### config.mk
export PLATFORM = asap7
export DESIGN_NAME = fetch_stage
export DESIGN_NICKNAME = d
export VERILOG_FILES = /design/src/rtl/fetch_stage.sv
export SDC_FILE = /design/constraint.sdc
export NUM_CORES = 1
export LEC_CHECK = 0
export ABC_AREA = 1
export BUFFER_PORTS_ARGS = -buffer_cell BUFx2_ASAP7_75t_R
export CORE_MARGIN = 1
export CORE_UTILIZATION = 31
export CORNER = WC
export CTS_CLUSTER_SIZE = 28
export DETAILED_ROUTE_END_ITERATION = 12
export PLACE_DENSITY = 0.48
export RECOVER_POWER = 25
export SLEW_MARGIN = 20
export SYNTH_ARGS = -nofsm -noshare
export SYNTH_HDL_FRONTEND = slang
export SYNTH_SLANG_ARGS = --single-unit
### constraint.sdc
# times in ps, capacitances in fF
create_clock -name clk -period 1210 [get_ports clk]
set_clock_uncertainty 20 [all_clocks]
set_input_delay 0 -clock clk [delete_from_list [all_inputs] [get_ports clk]]
set_output_delay 0 -clock clk [all_outputs]
set_load 2 [all_outputs]
### src/rtl/fetch_stage.sv
// fetch_stage: owns the PC, issues in-order fetches to a variable-latency
// instruction memory, buffers returned words and presents decoder fields.
//
// Ports:
//   clk, rst                  clock, async active-low reset
//   imem_req_valid/ready/addr fetch request handshake and word address
//   imem_rsp_valid/data       in-order response, always accepted
//   redirect/redirect_target  taken branch / PC write from execute
//   stall                     downstream not consuming this cycle
//   if_valid, if_instr, if_pc, if_pc_plus8, if_cond, if_op, if_cmd, if_ind
//                             buffer head and its decoded slices
module fetch_stage #(
    parameter int unsigned       ADDR_W    = 32,
    parameter logic [ADDR_W-1:0] RESET_PC  = '0,
    parameter int unsigned       BUF_DEPTH = 2
) (
    input  logic              clk,
    input  logic              rst,
    output logic              imem_req_valid,
    input  logic              imem_req_ready,
    output logic [ADDR_W-1:0] imem_req_addr,
    input  logic              imem_rsp_valid,
    input  logic [31:0]       imem_rsp_data,
    input  logic              redirect,
    input  logic [ADDR_W-1:0] redirect_target,
    input  logic              stall,
    output logic              if_valid,
    output logic [31:0]       if_instr,
    output logic [ADDR_W-1:0] if_pc,
    output logic [ADDR_W-1:0] if_pc_plus8,
    output logic [3:0]        if_cond,
    output logic [1:0]        if_op,
    output logic [3:0]        if_cmd,
    output logic [1:0]        if_ind
);

    localparam int unsigned PW = (BUF_DEPTH > 1) ? $clog2(BUF_DEPTH) : 1;
    localparam int unsigned CW = $clog2(BUF_DEPTH + 1);
    localparam logic [PW-1:0] LAST  = PW'(BUF_DEPTH - 1);
    localparam logic [CW:0]   DEPTH = (CW+1)'(BUF_DEPTH);

    logic [ADDR_W-1:0] pc;
    logic              epoch;
    logic [CW-1:0]     outstanding;
    logic [CW-1:0]     bcount;

    // request-order FIFO: epoch and PC of every in-flight fetch
    logic              tag_ep [BUF_DEPTH];
    logic [ADDR_W-1:0] tag_pc [BUF_DEPTH];
    logic [PW-1:0]     tag_wp;
    logic [PW-1:0]     tag_rp;

    // instruction buffer
    logic [31:0]       buf_ins [BUF_DEPTH];
    logic [ADDR_W-1:0] buf_pc  [BUF_DEPTH];
    logic [PW-1:0]     buf_wp;
    logic [PW-1:0]     buf_rp;

    logic [CW:0] used;
    logic        issue;
    logic        push;
    logic        pop;

    function automatic logic [PW-1:0] inc(input logic [PW-1:0] p);
        return (p == LAST) ? '0 : p + PW'(1);
    endfunction

    // credits come from registered counts only, so a slot freed by a
    // pop this cycle is not reusable until the next cycle
    assign used           = {1'b0, outstanding} + {1'b0, bcount};
    assign imem_req_valid = rst && !redirect && (used < DEPTH);
    assign imem_req_addr  = pc;
    assign issue          = imem_req_valid && imem_req_ready;

    // stale-epoch responses and any response racing a redirect are dropped
    assign push = imem_rsp_valid && !redirect &&
                  (tag_ep[tag_rp] == epoch);

    assign if_valid = (bcount != '0);
    assign pop      = if_valid && !stall && !redirect;

    assign if_instr    = if_valid ? buf_ins[buf_rp] : '0;
    assign if_pc       = if_valid ? buf_pc[buf_rp] : '0;
    assign if_pc_plus8 = if_valid ? buf_pc[buf_rp] + ADDR_W'(8) : '0;
    assign if_cond     = if_instr[31:28];
    assign if_op       = if_instr[27:26];
    assign if_cmd      = if_instr[24:21];
    assign if_ind      = {if_instr[25], if_instr[20]};

    always_ff @(posedge clk or negedge rst) begin
        if (!rst) begin
            pc          <= RESET_PC;
            epoch       <= 1'b0;
            outstanding <= '0;
            tag_wp      <= '0;
            tag_rp      <= '0;
            bcount      <= '0;
            buf_wp      <= '0;
            buf_rp      <= '0;
        end else begin
            if (redirect) begin
                pc    <= redirect_target;
                epoch <= ~epoch;
            end else if (issue) begin
                pc <= pc + ADDR_W'(4);
            end

            if (issue) begin
                tag_wp <= inc(tag_wp);
            end
            if (imem_rsp_valid) begin
                tag_rp <= inc(tag_rp);
            end
            if (issue && !imem_rsp_valid) begin
                outstanding <= outstanding + CW'(1);
            end else if (!issue && imem_rsp_valid) begin
                outstanding <= outstanding - CW'(1);
            end

            if (redirect) begin
                bcount <= '0;
                buf_wp <= '0;
                buf_rp <= '0;
            end else begin
                if (push) begin
                    buf_wp <= inc(buf_wp);
                end
                if (pop) begin
                    buf_rp <= inc(buf_rp);
                end
                if (push && !pop) begin
                    bcount <= bcount + CW'(1);
                end else if (pop && !push) begin
                    bcount <= bcount - CW'(1);
                end
            end
        end
    end

    // storage needs no reset: pointers and counts qualify every read
    always_ff @(posedge clk) begin
        if (issue) begin
            tag_ep[tag_wp] <= epoch;
            tag_pc[tag_wp] <= pc;
        end
        if (push) begin
            buf_ins[buf_wp] <= imem_rsp_data;
            buf_pc[buf_wp]  <= tag_pc[tag_rp];
        end
    end

    a_rsp_orphan: assert property (@(posedge clk) disable iff (!rst)
        imem_rsp_valid |-> (outstanding != '0));

endmodule

### Yosys cells after proc, flatten, opt, wreduce, memory -nomap -nowiden

Memory sizes are Yosys's and may differ from the RTL's.
Index checks and enable logic that the tools add are counted.

* input port bits: 70
* memory bits (writable): 194
* bits in registers: 41
* logic and storage cells: 71
* memories: 4
* output and inout bits: 142

* muxes and demuxes: 22
* $lt $le $gt $ge: 1
* reductions and logical operators: 23
* eq/ne operators: 1
* bitwise operators: 1
* $add $sub $neg: 11

Memory list
* buf_ins: words 2, width 32, rd ports 1, clocked after memory_dff 0, write ports 1, line 54 `logic [31:0] buf_ins [BUF_DEPTH];`
* buf_pc: words 2, width 32, rd ports 1, clocked after memory_dff 0, write ports 1, line 55 `logic [ADDR_W-1:0] buf_pc [BUF_DEPTH];`
* tag_pc: words 2, width 32, rd ports 1, clocked after memory_dff 0, write ports 1, line 49 `logic [ADDR_W-1:0] tag_pc [BUF_DEPTH];`
* tag_ep: words 2, width 1, rd ports 1, clocked after memory_dff 0, write ports 1, line 48 `logic tag_ep [BUF_DEPTH];`

Operator list (number)
* $mux W32: 5
* $add A32 B3 Y32 const B: 1
* $add A32 B4 Y32 const B: 1
* $mux W1: 12
* $logic_and A1 B1 Y1: 11
* $mux W2: 5
* $reduce_bool A2 Y1: 5
* $logic_not A1 Y1: 6
* $add A1 B1 Y1 const B: 4
* $add A2 B1 Y2 const B: 2
* $sub A2 B1 Y2 const B: 2
* $add A2 B2 Y3: 1
* $lt A3 B2 Y1 const B: 1
* $reduce_bool A3 Y1: 1
* $eq A1 B1 Y1: 1
* $not A1 Y1: 1

### Longest topological paths before layout

Gate-level depths: netlist of the first run.

* word-level depth: 8
* depth in mapped cells: 12
* depth with buffers taken out: 10

### Least setup slack after synthesis of the first run

OpenSTA, ideal clock, no wires.

* path kind: register to register
* start point: reg bcount[0]
* end point: mem tag_pc[1][14]
* buffers on the path: 3
* path slack: 733.6 ps
* cell stages (with the launch flop): 11
* clock period less this slack: 476.4 ps
* library setup time: 28.9 ps
* arrival time: 427.5 ps
* path through: DFFASRHQNx1 -> INVx2 -> NAND2x1 -> AND4x1 -> BUFx6f -> NAND2x2 -> OR2x2 -> BUFx3 -> BUFx6f -> NAND2x1 -> OA21x2

* longest elaborated chain between the ends: 6

RTL lines
* start, declared: line 45 `logic [CW-1:0] bcount;`
* start signal, assigned: line 132 `bcount <= bcount + CW'(1);`
* start signal, assigned: line 134 `bcount <= bcount - CW'(1);`
* $add A2 B2 Y3: line 70 `assign used = {1'b0, outstanding} + {1'b0, bcount};`
* $lt A3 B2 Y1: line 71 `assign imem_req_valid = rst && !redirect && (used < DEPTH);`
* $logic_and A1 B1 Y1: line 71
* named net imem_req_valid: line 19 `output logic imem_req_valid,`
* $logic_and A1 B1 Y1: line 73 `assign issue = imem_req_valid && imem_req_ready;`
* $mux W1: line 142 `if (issue) begin`
* $mux W1 (not written as such): line 144 `tag_pc[tag_wp] <= pc;`
* end, declared: line 49

The timed path passes the listed nets, and every way through them passes these cells.

### Final worst setup path of the first run

* start point: reg tag_rp
* end point: mem buf_ins[0][25]

* longest elaborated chain between the ends: 5

RTL lines
* start, declared: line 51 `logic [PW-1:0] tag_rp;`
* start signal, assigned: line 112 `tag_rp <= inc(tag_rp);`
* $mem_v2 Z2 W1
* $eq A1 B1 Y1: line 77 `(tag_ep[tag_rp] == epoch);`
* $logic_and A1 B1 Y1: line 76 `assign push = imem_rsp_valid && !redirect &&`
* $mux W1: line 146 `if (push) begin`
* $mux W1 (not written as such): line 147 `buf_ins[buf_wp] <= imem_rsp_data;`
* end, declared: line 54

No other way between the ends.

==> impl_results.md, run 1 <==
- TritonRoute pass-1 iters: 4
- Comb pwr share: 0.528
- Vias per cell: around 6.2
- Total power: around 1.1 mW
- Fmax: 1110 MHz
- Clk pwr share: 0.125
- Routed Antenna Nets: 0
- Period utilization: 0.742
- WHS: about 5.3 ps
- Switching part of the total: 0.381
- Post-synth top flop: DFFHQNx1
- Final slew viol count: 95
- Largest family of logic cells by synthesized area: simple AND/OR/NAND/NOR gates
- Filler instances: 3132
- Switch Pwr: 426 uW
- Xor and xnor area share after synthesis: 0.0110
- Drt drc: 0
- Postcts setup bufs: 0
- Wirelength per Cell: ~2 um
- Largest net degree at the start of global routing: 67
- Via Count: 14390
- Row count: 91
- Syn Area/Cell: between 0.1 and 0.15 um2
- RePlAce Congestion: between 0.5 and 0.6
- Worst vdd ir: roughly 1.2 mV
- Slew headroom: -0.380
- Hold/Removal Path Class: primary input to flip-flop
- Max Buffers Root-to-Sink: 3
- Later-pin clock latency in the skew report: approximately 120 ps
- Core Box Area: around 610 um2
- Seq/Total Area, Yosys: 0.380
- Top cell type by total area after synthesis: DFFHQNx1
- Top-Level Pins: between 200 and 250
- Hold Vio Cnt, Final: 0
- Diodes inserted: 0
- Simple-Gate Fraction of Synth Area: 0.276
- Share of layout cells above drive strength 1: 0.378
- Die ar.: 715 um2
- Max stage delay on crit path: 198 ps
- # placed instances: 1917
- PwrDens: around 4700 nW/um2
- Pint: ~690 uW
- Failing checks: slew limit
- Critical path cell sequence: BUFx3 > NAND2x1 > OAI21x1 > XOR2x2 > NAND2x1 > NOR2x1 > BUFx2 > BUFx5 > NOR2x1 > AO21x1 > BUFx2
- Post-Place Cell Area: 205 um2
- Root Buffer: BUFx8
- Startpoint types: flip-flop
- Area grow syn2layout: 25.4%
- Die Ht: about 27 um
- Synth cell types: 35
- Mapped Area: approximately 190 um2
- Layout Cells excl Fill: approximately 2300
- Yosys reg bits: 235
- Grt ovf: 0
- Status: finished with violations
- Synth Instances: 1574
- CTS clk-pin slew, worst paths: approximately 21 ps
- Vias in the first global route: roughly 14000
- Critical Path AT: approximately 1000 ps
- Synth Warn #: 1
- Tot GR Track Use: 0.0754
- CP max FO: 66
- Ys async rst share: 0.174
- Final TNS setup: 0 ps
- Pleak: 2590 nW
- Setup Crit Path Kind: flip-flop to flip-flop
- RSZ-0062 raised after global routing: no
- Adder-cell share of the synthesized area: 0
- Critical path buffer and inverter count: 4
- Area contributors post-synth: DFFHQNx1, NOR2x1, AO21x1, DFFASRHQNx1, NAND2x1
- Most frequent cells in the layout: BUFx2, NOR2x1, AO21x1
- PortBufs: between 200 and 250
- CTS H-tree lvls: 1
- Starting Density: 0.313
- Crit path max-delay family: buffers and inverters
- # setup viols final: 0
- Final Cell Area: 238 um2
- Sink Count: roughly 240
- Max-cap violations: 0
- Commonest non-fill, non-tap cell in the layout: BUFx2
- Post-Route WL: 4530 um
- CTS tree: done
- Crit path capture type: flip-flop
- Slew of the pin with the lowest slew margin: between 400 and 500 ps
- First-pass GRT wire length: roughly 7000 um
- Nets: about 2200
- CP required: 1305 ps
- Die span in x: between 20 and 30 um
- CP max-delay cell: BUFx2
- Starting DRC count in detailed routing: ~150
- Compound-Gate Fraction of Synth Area: 0.235
- Detail Placement HPWL: about 3200 um
- CTS buffer count: 16
- Tmin final: 898 ps
- Post-synth top area share: 0.298
- Seq pwr share: 0.347
==> metrics by stage <==
step                utilization  setup WS (ps)
floorplan                     -            734
global route              0.392            265
global placement          0.337            466
CTS                       0.392            372
detailed placement        0.338            458
finish                    0.392            312
==> final cells by class <==
class,count,area [um2],area share
clock buffer,24,5.70,0.0240
multi-input combinational,1019,98.9,0.416
tie,41,1.79,0.00754
sequential,235,72.1,0.303
inverter,212,9.39,0.0395
timing repair buffer,599,44.5,0.187
clock inverter,3,0.219,0.000919
tap,182,5.31,0.0223
==> kinds of logic after synthesis <==
kind of cell,after synthesis
other cells,1
buf+inv,319
simple gates,561
compound gates,445
flops,235
xor+xnor,13
==> registers in the layout, indices dropped and copies added, names as in the netlist <==
register,count
buf_ins,64
buf_rp,1
buf_pc,64
tag_wp,1
imem_req_addr,32
bcount,2
outstanding,2
tag_ep,2
epoch,1
tag_rp,1
tag_pc,64
buf_wp,1
==> power groups by stage <==
stage / Clock [mW] / Combinational, mW / Sequential (mW)
6_report: 0.140 / 0.591 / 0.389
5_1_grt: 0.149 / 0.628 / 0.394
4_1_cts: 0.143 / 0.590 / 0.391
3_5_place_dp: 0 / 0.555 / 0.396
3_3_place_gp: 0 / 0.551 / 0.397
2_1_floorplan: 0 / 0.464 / 0.384
==> synthesized netlist by cell type, types with 2 or more instances <==
cell type	count
AO21x1	222
NAND3x1	18
AND2x2	36
BUFx3	16
NAND3x2	3
AND3x1	19
NOR3x1	4
OA21x2	101
BUFx12f	2
BUFx6f	7
AND4x1	2
INVx1	199
NOR2x2	5
AOI21x1	15
OAI21x1	81
NAND2x1	140
OR2x2	3
OR3x1	9
AOI22x1	22
DFFHQNx1	194
BUFx2	80
NOR2x1	305
INVx2	13
NAND2x2	10
AO32x1	2
XNOR2x2	3
XOR2x2	10
OR4x1	5
BUFx4f	2
DFFASRHQNx1	41
==> worst min-delay path: stages <==
cell    delay [ps]
BUFx2           23
BUFx2           27
BUFx2           26
BUFx2           27
BUFx2           29
AO21x1          31
==> timing repair <==
| action | 4_1_cts | 5_1_grt |
|---|---|---|
| hold endpoints to repair | 145 | 2 |
| resized for setup | 0 | 0 |
| hold buffers | 365 | 2 |
| endpoints found under the setup margin | 0 | 0 |
==> worst paths after layout <==
kind | start | end | slack, ps | cells past startpoint
max | tag_rp | buf_ins[0][25] | 312 | 11
min | imem_rsp_data[15] | buf_ins[1][15] | 5 | 6
max reg2reg | tag_rp | buf_ins[0][25] | 312 | 11
min reg2reg | tag_pc[0][12] | tag_pc[0][12] | 76 | 2
max in group asynchronous | rst | imem_req_addr[13] | 1038 | 7
min in group asynchronous | rst | imem_req_addr[1] | 11 | 7
==> per-layer routing <==
| layer | vias to the layer above | wire [um] | global-route usage |
|---|---|---|---|
| M1 | 6006 | - | - |
| M2 | 7735 | 2080 | 0.193 |
| M3 | 524 | 2050 | 0.146 |
| M4 | 125 | 283 | 0.0157 |
| M5 | 0 | 107 | 0.0123 |
| M6 | 0 | 0 | 0 |
| M7 | - | 0 | 0 |
(Power assumes the default switching activity.)
==> run 2, diff against run 1 <==
Clock period 1210 ps to 905 ps, I/O delays scaled along.
==> run 2 against run 1 <==
  * The flow still finishes with violations (slew limit)
  * Critical endpoint is now buf_ins[1][7]
  * Routed wire length rose by 2.2%
  * Count of clock-buffer cells in the layout grew 1
  * Hold slack better by 0.77 ps
==> impl_results.md, run 2 (synthesized netlist as in run 1, its figures left out) <==
- Top-Level Pins: 212
- Nets: about 2200
- Tot GR Track Use: 0.0772
- Failing checks: slew limit
- Wirelength per Cell: 1.99 um
- M2 GRT Util: 0.197
- Grt ovf: 0
- # placed instances: slightly below 2000
- WHS: slightly above 6 ps
- Period utilization: 0.856
- PortBufs: between 200 and 250
- Vias in the first global route: about 14000
- Final slew viol count: 68
- Startpoint types: flip-flop
- Die span in x: between 20 and 30 um
- RePlAce Congestion: ~0.54
- CTS clk-pin slew, worst paths: around 23 ps
- Die Ht: ~27 um
- Diodes inserted: 0
- Row count: between 90 and 100
- Vias per cell: about 6.3
- Critical Path AT: roughly 860 ps
- GRT Max-Usage Layer: M2
- Starting Density: 0.313
- TritonRoute pass-1 iters: 6
- Status: finished with violations
- PwrDens: approximately 6300 nW/um2
- Starting DRC count in detailed routing: 286
- M3 GRT Util: 0.147
- Slew headroom: -0.466
- Commonest non-fill, non-tap cell in the layout: BUFx2
- Largest regs: buf_ins: 64 flops, buf_pc: 64 flops, tag_pc: 64 flops
- Final TNS setup: 0 ps
- CTS tree: done
- Layout Cells excl Fill: 2319
- Post-Route WL: ~4600 um
- Pleak: ~2700 nW
- Max Buffers Root-to-Sink: 3
- Sink Count: 235
- Root Buffer: BUFx8
- First-pass GRT wire length: a little over 7000 um
- Slew of the pin with the lowest slew margin: roughly 470 ps
- Utilization after layout: 0.395
- # setup viols final: 0
- Largest net degree at the start of global routing: just over 80
- CP required: 985 ps
- M4 Use GR: 0.0176
- Drt drc: 0
- Worst vdd ir: 1.91 mV
- Core Box Area: roughly 610 um2
- Crit path capture type: flip-flop
- Area grow syn2layout: 26.2%
- Setup Crit Path Kind: flip-flop to flip-flop
- Routed Antenna Nets: 0
- Hold/Removal Path Class: primary input to flip-flop
- Later-pin clock latency in the skew report: 122 ps
- CTS buffer count: 16
- Postcts setup bufs: 0
- CTS H-tree lvls: 1
- Die ar.: 715 um2
- Detail Placement HPWL: 3260 um
- Fmax: approximately 1300 MHz
- Via Count: approximately 14000
- Tmin final: slightly below 800 ps
- CP max FO: 67
- RSZ-0062 raised after global routing: no
- Total power: between 1.5 and 2 mW
- Max-cap violations: 0
- Most frequent cells in the layout: BUFx2, NOR2x1, AO21x1
- Share of layout cells above drive strength 1: 0.380
- Hold Vio Cnt, Final: 0
## run 2: cell types whose count changed in the layout (fill, tap and decap cells not counted)
cell     before  now
BUFx10        4    2
BUFx16f      14   17
BUFx2       591  594
BUFx24        0    1
BUFx3         2    0
BUFx4f        1    4
BUFx5         7    1
BUFx6f        1    6
INVx3         3    1
INVx4         0    1
NAND2x1     142  141
NAND2x2       8    9
## run 2: layer usage
metal  vias up  routed length, um  part of all wire
M5           0                147             0.032
M2        7817               2100              0.45
M6           0                  0                 0
M7           -                  0                 0
M4         124                315             0.068
M1        6014                  -                 -
M3         539               2060              0.45
## run 2: stage by stage
step | area, um2 | setup WS [ps]
CTS | 238 | 142
global placement | 205 | 262
global route | 239 | 86.1
floorplan | 191 | 429
detailed placement | 205 | 257
finish | 239 | 130
## run 2: layout make-up
cell class | count | area, um2
tap | 182 | 5.31
multi-input combinational | 1019 | 99.0
sequential | 235 | 72.1
timing repair buffer | 603 | 45.5
clock buffer | 25 | 6.04
inverter | 212 | 9.42
fill | 3151 | 367
clock inverter | 2 | 0.131
tie | 41 | 1.79
## run 2: worst paths after layout
check / startpoint / endpoint / slack [ps] / cells past startpoint
min in group asynchronous: rst / imem_req_addr[1] / 16 / 7
setup / recovery: tag_rp / buf_ins[1][7] / 130 / 12
hold / removal: redirect_target[3] / imem_req_addr[3] / 6 / 7
setup reg to reg: tag_rp / buf_ins[1][7] / 130 / 12
hold reg to reg: tag_pc[0][24] / tag_pc[0][24] / 76 / 2
max in group asynchronous: rst / imem_req_addr[13] / 718 / 7
## run 2: where the power goes
| group | internal [mW] | switching (mW) | total (mW) |
|---|---|---|---|
| sequential | 0.436 | 0.0790 | 0.516 |
| combinational | 0.388 | 0.409 | 0.798 |
| clock | 0.107 | 0.0862 | 0.193 |
| total | 0.931 | 0.574 | 1.51 |
## run 2: worst max-delay path, stage by stage (launching register included)
cell and delay [ps]:
DFFASRHQNx1 84, BUFx2 160, NAND2x1 80, OAI21x1 30
XOR2x2 63, NAND2x1 39, NOR2x1 39, BUFx6f 42
BUFx24 49, BUFx16f 47, NOR2x1 21, AO21x1 26
BUFx2 26
## run 2: repair_timing
item	CTS	global route
hold buffers	367	0
resized for setup	0	0
endpoints found under the hold margin	145	0
